`src/rtl/jk_counter_sequencer.sv`:
```
// J/K drive sequencer that turns a bank of JK flip-flops into a loadable, modulo-N,
// up/down counter with burst length. Define JK_SEQ_CHECK_EN to enable the readback checker.
module jk_counter_sequencer #(
  parameter int WIDTH = 4
) (
  input  logic             clk,
  input  logic             rst,
  input  logic             start,
  input  logic             stop,
  input  logic             hold,
  input  logic             dir,
  input  logic             load,
  input  logic [WIDTH-1:0] load_val,
  input  logic [WIDTH-1:0] mod_val,
  input  logic [7:0]       burst_len,
  input  logic [WIDTH-1:0] q,
  output logic [WIDTH-1:0] j,
  output logic [WIDTH-1:0] k,
  output logic             busy,
  output logic             tc,
  output logic             done,
  output logic             err
);

  typedef enum logic [1:0] {S_IDLE, S_LOAD, S_RUN, S_PAUSE} state_t;

  state_t           state_q, state_d;
  state_t           ret_q, ret_d;
  logic [WIDTH-1:0] mod_q, mod_d;
  logic [7:0]       tick_q, tick_d;
  logic             done_q, done_d;

  logic [WIDTH-1:0] up_t, dn_t;
  logic [WIDTH-1:0] step_j, step_k;
  logic             step_tc;
  logic             run_up, run_dn;
  logic             final_step;

  // Stage i toggles when every lower stage is 1 (up) or 0 (down).
  always_comb begin
    up_t   = '0;
    dn_t   = '0;
    run_up = 1'b1;
    run_dn = 1'b1;
    for (int i = 0; i < WIDTH; i++) begin
      up_t[i] = run_up;
      dn_t[i] = run_dn;
      run_up  = run_up & q[i];
      run_dn  = run_dn & ~q[i];
    end
  end

  always_comb begin
    step_j  = '0;
    step_k  = '0;
    step_tc = 1'b0;
    if (dir) begin
      if (q >= mod_q) begin
        step_k  = '1;
        step_tc = 1'b1;
      end else begin
        step_j = up_t;
        step_k = up_t;
      end
    end else begin
      if ((q == '0) || (q > mod_q)) begin
        step_j  = mod_q;
        step_k  = ~mod_q;
        step_tc = 1'b1;
      end else begin
        step_j = dn_t;
        step_k = dn_t;
      end
    end
  end

  always_comb begin
    j  = '0;
    k  = '0;
    tc = 1'b0;
    case (state_q)
      S_LOAD: begin
        j = load_val;
        k = ~load_val;
      end
      S_RUN: begin
        j  = step_j;
        k  = step_k;
        tc = step_tc;
      end
      default: ;
    endcase
  end

  always_comb begin
    state_d    = state_q;
    ret_d      = ret_q;
    mod_d      = mod_q;
    tick_d     = tick_q;
    done_d     = 1'b0;
    final_step = (state_q == S_RUN) && (tick_q == 8'd1);
    if ((state_q == S_RUN) && (tick_q != 8'd0)) tick_d = tick_q - 8'd1;
    if (stop) begin
      state_d = S_IDLE;
    end else begin
      case (state_q)
        S_IDLE, S_PAUSE: begin
          if (load) begin
            state_d = S_LOAD;
            ret_d   = state_q;
          end else if (start) begin
            state_d = S_RUN;
            if (state_q == S_IDLE) begin
              mod_d  = mod_val;
              tick_d = burst_len;
            end
          end
        end
        S_LOAD: state_d = ret_q;
        // A final step completes its burst even if hold arrives alongside it.
        S_RUN: begin
          if (final_step) begin
            state_d = S_IDLE;
            done_d  = 1'b1;
          end else if (hold) begin
            state_d = S_PAUSE;
          end
        end
        default: state_d = S_IDLE;
      endcase
    end
  end

  always_ff @(posedge clk or negedge rst) begin
    if (!rst) begin
      state_q <= S_IDLE;
      ret_q   <= S_IDLE;
      mod_q   <= '1;
      tick_q  <= 8'd0;
      done_q  <= 1'b0;
    end else begin
      state_q <= state_d;
      ret_q   <= ret_d;
      mod_q   <= mod_d;
      tick_q  <= tick_d;
      done_q  <= done_d;
    end
  end

  assign busy = (state_q == S_RUN) || (state_q == S_PAUSE);
  assign done = done_q;

`ifdef JK_SEQ_CHECK_EN
  logic [WIDTH-1:0] nxt_val;
  logic [WIDTH-1:0] shadow_q;
  logic             chk_q;
  logic             err_q;

  // Value the bank should hold after the step currently being driven.
  always_comb begin
    nxt_val = q;
    if (dir) begin
      if (q >= mod_q) nxt_val = '0;
      else            nxt_val = q + 1'b1;
    end else begin
      if ((q == '0) || (q > mod_q)) nxt_val = mod_q;
      else                          nxt_val = q - 1'b1;
    end
  end

  always_ff @(posedge clk or negedge rst) begin
    if (!rst) begin
      shadow_q <= '0;
      chk_q    <= 1'b0;
      err_q    <= 1'b0;
    end else begin
      chk_q <= (state_q == S_LOAD) || (state_q == S_RUN);
      if (state_q == S_LOAD)     shadow_q <= load_val;
      else if (state_q == S_RUN) shadow_q <= nxt_val;
      if (chk_q && (q != shadow_q)) err_q <= 1'b1;
    end
  end

  assign err = err_q;
`else
  assign err = 1'b0;
`endif

endmodule

```
`config.mk`:
```
export PLATFORM = asap7
export DESIGN_NAME = jk_counter_sequencer
export DESIGN_NICKNAME = d
export VERILOG_FILES = /design/src/rtl/jk_counter_sequencer.sv
export SDC_FILE = /design/constraint.sdc
export NUM_CORES = 1
export LEC_CHECK = 0
export BUFFER_PORTS_ARGS = -buffer_cell BUFx4_ASAP7_75t_R
export CAP_MARGIN = 20
export CORE_ASPECT_RATIO = 0.75
export CORE_UTILIZATION = 45
export CORNER = BC
export CTS_CLUSTER_SIZE = 30
export DETAILED_ROUTE_END_ITERATION = 7
export GPL_TIMING_DRIVEN = 1
export PLACE_DENSITY = 0.72
export REMOVE_ABC_BUFFERS = 1
export SLEW_MARGIN = 40
export SYNTH_ARGS = -nofsm -noshare
export SYNTH_HDL_FRONTEND = slang
export SYNTH_SLANG_ARGS = --single-unit
```
`constraint.sdc`:
```
# times in ps, capacitances in fF
create_clock -name clk -period 185 [get_ports clk]
set_input_delay 0 -clock clk [delete_from_list [all_inputs] [get_ports clk]]
set_output_delay 0 -clock clk [all_outputs]
set_load 1 [all_outputs]
```
======== Word level (Yosys, flattened, before mapping) ========
Index checks and enable logic that the tools add are counted.
word-level totals
  logic and storage cells ................. 63
  bits in registers ....................... 17
operators by class
  reduce and logical (&&, ||, !) cells .... 11
  bitwise gates (word level) .............. 11
  equal/unequal tests ..................... 6
  $add $sub $neg .......................... 1
  muxes and demuxes ....................... 27
  order comparisons ....................... 2
operators by type and width
  kind                   number
  $mux W8                6
  $mux W4                6
  $pmux W4 S2            2
  $mux W2                5
  $eq A8 B1 Y1 const B   1
  $ne A4 B4 Y1 const B   2
  $not A4 Y4             2
  $reduce_bool A8 Y1     1
  $sub A8 B1 Y8 const B  1
  $mux W1                7
  $pmux W2 S3            1
  $not A1 Y1             5
  $reduce_and A5 Y1      1
  $and A1 B1 Y1          4
  $eq A2 B2 Y1 const B   2
  $ge A4 B4 Y1           1
  $gt A4 B4 Y1           1
  $logic_not A4 Y1       1
  $reduce_and A3 Y1      1
  $eq A2 B1 Y1 const B   1
  $logic_and A1 B1 Y1    2
  $logic_not A2 Y1       1
  $logic_or A1 B1 Y1     2
  $reduce_and A2 Y1      1
  $reduce_or A2 Y1       1

======== Longest topological paths before layout ========
Gate-level depths: netlist of the first run.
  depth after elaboration ................. 8
  gate-level depth with buffers ........... 7
  gate-level depth less buffers ........... 5

======== Worst setup path after synthesis of the first run ========
OpenSTA, ideal clock, no wires.
  path type ............................... reg2out
  start point ............................. register mod_q[2]
  end point ............................... output port k[2]
  setup slack ............................. -11.3 ps
  cell stages (with the launch flop) ...... 7
  data arrival time ....................... 196.3 ps
  buffers on the path ..................... 1
  cell sequence ........................... DFFASRHQNx1 -> XNOR2x1 -> OR5x1 -> BUFx6f -> AO21x2 -> OR4x1 -> OA211x2
on the way
  word-level cells in the longest chain between the ends .. 5
ends and longest elaborated chain
  item                      RTL line  RTL
  start: declaration        29        logic [WIDTH-1:0] mod_q, mod_d;
  start signal: assignment  144       mod_q <= mod_d;
  $gt A4 B4 Y1              66        if ((q == '0) || (q > mod_q)) begin
  $logic_or A1 B1 Y1        66
  $mux W4                   66
  $mux W4 *                 57        if (dir) begin
  $pmux W4 S2 *             81        case (state_q)
  end: declaration          18        output logic [WIDTH-1:0] k,
Mark *: on every way between the ends. The rest lies on a longest branch, timed or not.

======== Worst setup path in the final report of the first run ========
  start point ............................. register mod_q[2]
  end point ............................... output port j[3]
on the way
  word-level cells in the longest chain between the ends .. 5
ends and longest elaborated chain
  item                RTL line  RTL
  $gt A4 B4 Y1        66
  $logic_or A1 B1 Y1  66
  $mux W4             66
  $mux W4 *           57
  $pmux W4 S2 *       81
  end: declaration    17        output logic [WIDTH-1:0] j,
Marks and branches as above.

==> results of run 1 <==
-- path summary, 6_finish.rpt --
path	start	to	slack, ps	cells after the start
max	mod_q[2]$_DFFE_PN1P_	j[3]	-60	7
min	burst_len[5]	tick_q[5]$_DFF_PN0_	4	5
max reg2reg	tick_q[2]$_DFF_PN0_	tick_q[6]$_DFF_PN0_	10	5
min reg2reg	ret_q[1]$_DFFE_PN0P_	ret_q[1]$_DFFE_PN0P_	42	1
max in group asynchronous	rst	mod_q[0]$_DFFE_PN1P_	140	4
min in group asynchronous	rst	ret_q[1]$_DFFE_PN0P_	8	4
-- cell usage after synthesis (4+ instances only) --
library cell / number / area (um2)
INVx1_ASAP7_75t_R: 19 / 0.831
DFFASRHQNx1_ASAP7_75t_R: 17 / 6.44
AO21x1_ASAP7_75t_R: 15 / 1.31
AND2x2_ASAP7_75t_R: 14 / 1.22
AND3x1_ASAP7_75t_R: 8 / 0.700
OA21x2_ASAP7_75t_R: 8 / 0.816
NAND2x1_ASAP7_75t_R: 7 / 0.612
BUFx2_ASAP7_75t_R: 6 / 0.437
OR3x1_ASAP7_75t_R: 6 / 0.525
OR4x1_ASAP7_75t_R: 6 / 0.612
BUFx6f_ASAP7_75t_R: 5 / 0.729
NOR2x1_ASAP7_75t_R: 5 / 0.437
OA211x2_ASAP7_75t_R: 5 / 0.583
XOR2x2_ASAP7_75t_R: 5 / 0.802
AOI211x1_ASAP7_75t_R: 4 / 0.700
OR2x2_ASAP7_75t_R: 4 / 0.350
-- power by group --
group	internal [W]	total (W)	switching, W
clock network	0.0000585	0.000105	0.0000467
logic	0.000495	0.000849	0.000354
registers	0.000224	0.000288	0.0000636
total	0.000777	0.00124	0.000464
-- cells by family after synthesis --
| family | after synthesis |
|---|---|
| simple gates | 63 |
| xor+xnor | 9 |
| compound gates | 51 |
| buf+inv | 33 |
| flops | 17 |
| other cells | 2 |
-- state kept, by name, summed over array words and instances (netlist names) --
name     cells
tick_q       8
done         1
state_q      2
mod_q        4
ret_q        2
-- critical path, delay by kind of cell, from the launching register on --
kind                   cells  cell delay, ps
AO/OA/AOI/OAI              3              63
flip-flops                 1              56
AND/OR/NAND/NOR            1              39
buffers and inverters      2              33
XOR/XNOR                   1              20
-- per-layer routing --
metal | up-vias | wire length (um)
M7 | - | 0
M6 | 0 | 0
M5 | 0 | 26
M4 | 24 | 54
M3 | 141 | 216
M2 | 1048 | 193
M1 | 783 | -
-- layout make-up --
type / count / share of cell area
clock buffer: 4 / 0.0147
multi-input combinational: 123 / 0.441
tap: 44 / 0.0416
inverter: 20 / 0.0288
sequential: 17 / 0.209
timing repair buffer: 80 / 0.240
tie: 18 / 0.0255
-- layout by cell type, fill, tap and decap left out, types with 5 or more instances in the layout --
cell	count
TIEHIx1_ASAP7_75t_R	17
NAND2x1_ASAP7_75t_R	7
BUFx4_ASAP7_75t_R	30
AND3x1_ASAP7_75t_R	8
BUFx2_ASAP7_75t_R	26
OR4x1_ASAP7_75t_R	6
AO21x1_ASAP7_75t_R	15
OA211x2_ASAP7_75t_R	5
NOR2x1_ASAP7_75t_R	5
INVx1_ASAP7_75t_R	19
AND2x2_ASAP7_75t_R	14
DFFASRHQNx1_ASAP7_75t_R	17
OR3x1_ASAP7_75t_R	6
OA21x2_ASAP7_75t_R	8
BUFx3_ASAP7_75t_R	20
XOR2x2_ASAP7_75t_R	5
-- timing repair --
action	in CTS	in global routing
setup endpoints to repair	9	9
hold buffers	23	0
resized for setup	10	0
setup buffers	1	2
hold endpoints to repair	34	0
pin swaps	12	5
-- stage by stage --
stage	hold WS, ps	setup slack (ps)	util	TNS, ps	std cells
floorplan	-25.8	-16.1	-	-58.1	178
global placement	8.76	-20.5	0.588	-108	276
detailed placement	8.58	-22.4	0.588	-123	276
CTS	3.65	-61.4	0.638	-462	304
global route	4.60	-65.5	0.641	-522	306
finish	3.65	-60.0	0.641	-475	306
==> results.yml, run 1 <==
worst_setup_path:
  worst-setup-path-type: "reg -> out"
  critical_path.cell_chain: "XNOR2x1, OR5x1, BUFx3, AOI21x1, AO33x2, AO221x1, BUFx4f"
  cp_max_fo: 7
  cpPeakStageDelay_ps: 56
  timing.critical_path.from_type: "flip-flop"
  crit_required_ps: 185
  setup.worst_path.end_class: "primary output"
  crit_path_max_delay_cell_type: "DFFASRHQNx1_ASAP7_75t_R"
  cp.arrival_ps: 245
synthesis:
  synth_compound_gate_area_share: 0.269
  commonest_register_cell_after_synthesis: "DFFASRHQNx1_ASAP7_75t_R"
  synth.lib_cells_used.distinct: 40
  yosys.area_share.xor_xnor: 0.0652
  yosys_warnings: 1
  synth_cells: 175
  postSynth.asyncResetShare: 1.00
  synth_simple_gate_area_share: 0.274
  synth-seq-cells: 17
  post_synthesis_cell_area_um2: 22.4
  post_synth.cell_area_avg_um2: 0.128
  synthAdderAreaFrac: 0
  ys_seq_area_frac: 0.288
  synth_comb_area_leader: "simple AND/OR/NAND/NOR gates"
layout:
  layout.cell_area.non_filler_um2: 30.9
  proportion_of_layout_cells_with_a_drive_suffix_above_1: 0.504
  area_of_the_multi_input_gates_um2: 13.6
  antenna_cells: 0
  area.sequential_um2: 6.44
  syn2layout_area_growth_pct: 37.9
  final_net_count: 290
  fillerInstances: 272
floorplan:
  die_x_um: 10.1
  initial_core_util: 0.465
  die_area_um2: 82.2
  dieHeight_um: 8.11
  design.portCount: 39
  core_region_area_um2: 48.1
  placement_rows: 22
clock_tree:
  clock_buffer_count_from_cts: 3
  clk-insertion-delay-late_ps: 34
  tritoncts: "done"
  clock_tree.htree_level_count: 1
  clock_sink_count: 17
  clock-root-buffer: "BUFx2_ASAP7_75t_R"
  cts.clk_slew.worst_paths_ps: 24
  clock_tree.buffer_depth: 2
global_routing:
  global_route_wire_length_before_repair_um: 808
  globalRoute.busiestLayer: "M2"
  grt_max_degree: 18
  globalRouteOverflowTotal: 0
  grt.total_usage: 0.0751
  globalRoutem4Util: 0.0212
  first_global_vias: 1855
  grt_util_m3: 0.138
  m2_usage: 0.184
sta:
  achievable-frequency_ghz: 4.08
  slew_violations: 0
  fin_hold_viols: 0
  timing.max_slew.rel_slack: 0.806
  worst_clock_skew_ps: 3.41
  rsz0062_at_grt: "true"
  setup_violations: 9
  max_slew.worst_pin.slew_ps: 62.1
  final.period_utilization: 1.32
  setup_ws_ps: -60.0
  timing.final.crit_period_ps: 245
power_and_ir_drop:
  static-leakage-power_nw: 17.9
  max-vdd-ir-drop_mv: 10.9
  design_power_total_w: 0.00124
  power_per_cell_area_nw_per_um2: 40200
run_status:
  violations: "negative setup slack"
  outcome: "finished, violations left"
drt:
  via_per_instance_ratio: 6.52
  vias: 1996
  postRouteWirelength_um: 490
  drt-initial-drc-count: 22
  drt_pre_antenna_iters: 2
  drt_drc_violations_left: 0
  routed_wire_length_per_instance_um: 1.60
  ant_nets: 0
placed_design:
  place.port_buffers: 37
  post_dp_cell_area_um2: 28.3
  detailed_place_hpwl_um: 379
  gpl.final_weighted_congestion: 0.541
run:
  maxCapViolations: 0
worst_hold_path:
  timing.hold.worst.class: "in -> reg"
(Power assumes the default switching activity.)
==> run 2: changes to the inputs <==
Clock period 185 ps to 196 ps, I/O delays scaled along.
==> results.yml, run 2 (same netlist as run 1, synthesis figures left out) <==
sta:
  rsz0062_at_grt: "true"
  fin_hold_viols: 0
  achievable-frequency_ghz: 4.10
  timing.final.crit_period_ps: 244
  setup_violations: 9
  setup_ws_ps: -48.0
  worst_clock_skew_ps: 3.06
  final.period_utilization: 1.25
  slew_violations: 0
  timing.max_slew.rel_slack: 0.813
  max_slew.worst_pin.slew_ps: 59.9
drt:
  drt_drc_violations_left: 0
  drt_pre_antenna_iters: 4
  ant_nets: 0
  routed_wire_length_per_instance_um: 1.55
  via_per_instance_ratio: 6.43
  postRouteWirelength_um: 470
  vias: 1954
  drt-initial-drc-count: 48
clock_tree:
  clock_buffer_count_from_cts: 3
  clock-root-buffer: "BUFx2_ASAP7_75t_R"
  tritoncts: "done"
  clock_sink_count: 17
  clock_tree.buffer_depth: 2
  clock_tree.htree_level_count: 1
  cts.clk_slew.worst_paths_ps: 24
  clk-insertion-delay-late_ps: 34
layout:
  layout_commonest_cell: "BUFx4_ASAP7_75t_R"
  largest_register_ffs: 8
  proportion_of_layout_cells_with_a_drive_suffix_above_1: 0.500
  largest_register: "tick_q"
  fillerInstances: 266
  final-instance-count-excl-fill: 304
  antenna_cells: 0
  registers_with_the_most_flip_flops: "tick_q x8, mod_q x4"
  most_frequent_cells_in_the_layout: "BUFx4_ASAP7_75t_R, BUFx2_ASAP7_75t_R, INVx1_ASAP7_75t_R"
  final_net_count: 288
  syn2layout_area_growth_pct: 37.4
worst_setup_path:
  worst-r2r-setup-slack_ps: 16
  cp_max_fo: 7
  crit_required_ps: 196
  timing.critical_path.from_type: "flip-flop"
  worst-setup-path-type: "reg -> out"
  setup.worst_path.end_class: "primary output"
  cp.arrival_ps: 244
  r2r-end: "state_q[0]$_DFFE_PN0P_"
  timing.rr.start: "state_q[0]$_DFFE_PN0P_"
  r2r_cells: 5
floorplan:
  initial_core_util: 0.465
  placement_rows: 22
  die_area_um2: 82.2
  die_x_um: 10.1
  design.portCount: 39
  dieHeight_um: 8.11
  core_region_area_um2: 48.1
placed_design:
  gpl.final_weighted_congestion: 0.555
  place.port_buffers: 37
  detailed_place_hpwl_um: 370
  place_worst_setup_slack_ps: -14.6
  placedCellCount: 273
power_and_ir_drop:
  static-leakage-power_nw: 17.8
  share_clk_of_total_power: 0.085
  p_comb_frac: 0.677
  internal-power_w: 0.000723
  power_per_cell_area_nw_per_um2: 37600
  power.switching_w: 0.000432
  power.share.switching: 0.374
  design_power_total_w: 0.00116
  max-vdd-ir-drop_mv: 11.1
  seq_power_share: 0.238
global_routing:
  globalRouteOverflowTotal: 0
  grt_max_degree: 18
  first_global_vias: 1785
  global_route_wire_length_before_repair_um: 791
  grt.total_usage: 0.0730
worst_hold_path:
  timing.hold.worst.class: "in -> reg"
  hold_path_startpoint: "mod_val[2]"
  timing.hold.worst_path_depth: 4
  hold-path-endpoint: "mod_q[2]$_DFFE_PN1P_"
run_status:
  violations: "negative setup slack"
  outcome: "finished, violations left"
run:
  maxCapViolations: 0
[run 2: worst max path at each step]
stage                    startpoint   end
3_5_place_dp   mod_q[1]$_DFFE_PN1P_  j[3]
4_1_cts        mod_q[3]$_DFFE_PN1P_  j[3]
2_1_floorplan  mod_q[1]$_DFFE_PN1P_  k[1]
3_3_place_gp   mod_q[1]$_DFFE_PN1P_  j[3]
6_report       mod_q[2]$_DFFE_PN1P_  j[3]
5_1_grt        mod_q[1]$_DFFE_PN1P_  j[3]
[run 2: power groups by stage]
stage	Clock [W]	Combinational, W	Sequential, W
final	0.0000980	0.000782	0.000275
after global routing	0.000102	0.000813	0.000279
after CTS	0.0000998	0.000772	0.000277
after detailed placement	0	0.000731	0.000282
after global placement	0	0.000731	0.000281
after floorplan	0	0.000498	0.000296
[run 2: cell type report]
cell class,count,area [um2],area share
sequential,17,6.44,0.210
inverter,20,0.889,0.0290
multi-input combinational,123,13.6,0.443
timing repair buffer,78,7.26,0.236
clock buffer,4,0.452,0.0147
tie,18,0.787,0.0256
tap,44,1.28,0.0418
[run 2: timing repair]
| action | 4_1_cts | 5_1_grt |
|---|---|---|
| setup endpoints to repair | 9 | 9 |
| resized for setup | 10 | 0 |
| hold buffers | 24 | 0 |
| pin swaps | 10 | 2 |
| endpoints found under the hold margin | 34 | 0 |
| setup buffers | 2 | 1 |
[run 2: metal layers]
layer	up-vias	GRT usage	routed length, um
M7	-	0	0
M6	0	0	0
M5	0	0.0254	24
M4	24	0.0232	52
M3	126	0.120	200
M2	1025	0.192	191
M1	779	-	-
[run 2: metrics by stage]
stage,util,instance area [um2],hold WS (ps),TNS (ps)
finish,0.638,30.7,4.69,-364
CTS,0.637,30.6,3.89,-360
global placement,0.583,28.1,8.87,-46.3
floorplan,-,21.7,-25.8,-10.2
detailed placement,0.583,28.1,8.82,-64.3
global route,0.638,30.7,4.21,-428
[run 2: critical path, cell delays in order, from the launching register on]
cell and delay [ps]:
DFFASRHQNx1_ASAP7_75t_R 50, BUFx3_ASAP7_75t_R 19, XOR2x2_ASAP7_75t_R 25, AND5x2_ASAP7_75t_R 30, AOI21x1_ASAP7_75t_R 16, AO33x2_ASAP7_75t_R 34, AO221x1_ASAP7_75t_R 22, BUFx4f_ASAP7_75t_R 14
==> run 3: changes to the inputs <==
Settings changed: BUFFER_PORTS_ARGS -buffer_cell BUFx4_ASAP7_75t_R to -buffer_cell BUFx2_ASAP7_75t_R, CORE_ASPECT_RATIO 0.75 to 1.75.
==> results.yml, run 3 (same netlist as run 1, synthesis figures left out) <==
run_status:
  outcome: "finished, violations left"
  violations: "negative setup slack"
drt:
  routed_wire_length_per_instance_um: 1.52
  ant_nets: 0
  drt_drc_violations_left: 0
  via_per_instance_ratio: 5.85
  drt_pre_antenna_iters: 2
  postRouteWirelength_um: 508
  drt-initial-drc-count: 21
  vias: 1960
layout:
  largest_register_ffs: 8
  final-instance-count-excl-fill: 335
  proportion_of_layout_cells_with_a_drive_suffix_above_1: 0.513
  layout_commonest_cell: "BUFx2_ASAP7_75t_R"
  most_frequent_cells_in_the_layout: "BUFx2_ASAP7_75t_R, BUFx3_ASAP7_75t_R, INVx1_ASAP7_75t_R"
  syn2layout_area_growth_pct: 37.2
  registers_with_the_most_flip_flops: "tick_q x8, mod_q x4"
  final_net_count: 295
  antenna_cells: 0
  largest_register: "tick_q"
clock_tree:
  tritoncts: "done"
  clock_tree.htree_level_count: 1
  clock_tree.buffer_depth: 2
  clock_sink_count: 17
  clock-root-buffer: "BUFx2_ASAP7_75t_R"
  clock_buffer_count_from_cts: 3
  cts.clk_slew.worst_paths_ps: 23
  clk-insertion-delay-late_ps: 33
sta:
  timing.final.crit_period_ps: 241
  max_slew.worst_pin.slew_ps: 88.9
  setup_ws_ps: -45.0
  fin_hold_viols: 0
  setup_violations: 9
  slew_violations: 0
  worst_clock_skew_ps: 3.19
  timing.max_slew.rel_slack: 0.722
  achievable-frequency_ghz: 4.15
  rsz0062_at_grt: "true"
  final.period_utilization: 1.23
  final.setup.tns_ps: -342
run:
  maxCapViolations: 0
worst_setup_path:
  timing.critical_path.from_type: "flip-flop"
  cp_max_fo: 6
  critical_path.cell_chain: "AND2x2, OR5x1, AO21x2, OR4x1, OA211x2, BUFx3"
  r2r_cells: 7
  setup.worst_path.end_class: "primary output"
  crit_path_max_delay_cell_type: "DFFASRHQNx1_ASAP7_75t_R"
  cp.arrival_ps: 241
  cpPeakStageDelay_ps: 54
  crit_required_ps: 196
  worst-setup-path-type: "reg -> out"
placed_design:
  placedCellCount: 297
  place_worst_setup_slack_ps: -9.74
  place.port_buffers: 37
  detailed_place_hpwl_um: 401
  gpl.final_weighted_congestion: 0.534
global_routing:
  globalRoutem4Util: 0.0204
  grt.total_usage: 0.0759
  grt_util_m3: 0.195
  first_global_vias: 2015
  globalRouteOverflowTotal: 0
  globalRoute.busiestLayer: "M3"
  grt_max_degree: 18
  m2_usage: 0.119
  global_route_wire_length_before_repair_um: 812
power_and_ir_drop:
  internal-power_w: 0.000689
  power.share.switching: 0.390
  design_power_total_w: 0.00113
  share_clk_of_total_power: 0.061
  power.switching_w: 0.000441
  seq_power_share: 0.245
  static-leakage-power_nw: 17.0
  p_comb_frac: 0.694
  max-vdd-ir-drop_mv: 11.6
  power_per_cell_area_nw_per_um2: 36800
floorplan:
  core_region_area_um2: 48.6
  die_area_um2: 83.0
  design.portCount: 39
  dieHeight_um: 11.3
  placement_rows: 34
  die_x_um: 7.33
  initial_core_util: 0.460
worst_hold_path:
  timing.hold.worst_path_depth: 4
  timing.hold.worst.class: "in -> reg"
==> run 3: area by class of cell <==
cell class              count  area [um2]
fillers                   276        17.9
multi-input cells         124        13.7
repair buffers             84        6.55
flip-flops and latches     17        6.44
well taps                  68        1.98
inverters                  20       0.889
tie cells                  18       0.787
clock buffers               4       0.292
==> run 3: worst paths after layout <==
kind	startpoint	to	slack, ps
setup / recovery	mod_q[3]$_DFFE_PN1P_	k[2]	-45
hold / removal	burst_len[7]	tick_q[7]$_DFF_PN0_	0.4
setup reg to reg	state_q[0]$_DFFE_PN0P_	state_q[0]$_DFFE_PN0P_	5
hold reg to reg	ret_q[1]$_DFFE_PN0P_	ret_q[1]$_DFFE_PN0P_	42
max in group asynchronous	rst	mod_q[2]$_DFFE_PN1P_	156
min in group asynchronous	rst	state_q[1]$_DFFE_PN0P_	5
==> run 3: per-stage QoR <==
| step | utilization | hold WS [ps] | cell area, um2 |
|---|---|---|---|
| floorplan | - | -25.8 | 21.7 |
| global placement | 0.569 | 7.63 | 27.6 |
| detailed placement | 0.569 | 7.88 | 27.6 |
| CTS | 0.618 | 0.243 | 30.0 |
| global route | 0.632 | 0.0824 | 30.7 |
| finish | 0.632 | 0.381 | 30.7 |
==> run 3: routing by layer <==
metal | wire, um | part of all wire
M6 | 0 | 0
M5 | 18 | 0.035
M7 | 0 | 0
M3 | 298 | 0.59
M2 | 146 | 0.29
M4 | 44 | 0.087
==> run 3: what timing repair did <==
item                       4_1_cts  5_1_grt
resized for setup                7        1
hold buffers                    25        0
setup buffers                    2        6
setup endpoints to repair        9       10
cloned                           0        1
hold endpoints to repair        34        0
pin swaps                        8        4
==> run 3: critical path, delay by kind of cell, from the launching register on <==
family / cells / cell delay [ps]
AO/OA/AOI/OAI: 2 / 53
buffers and inverters: 1 / 13
flip-flops: 1 / 54
AND/OR/NAND/NOR: 3 / 87
==> run 3: power groups by stage <==
stage           clock, W  sequential (W)  combinational (W)
3_3_place_gp           0        0.000284           0.000693
5_1_grt        0.0000727        0.000282           0.000814
4_1_cts        0.0000699        0.000281           0.000740
6_report       0.0000688        0.000277           0.000785
2_1_floorplan          0        0.000296           0.000498
3_5_place_dp           0        0.000285           0.000697
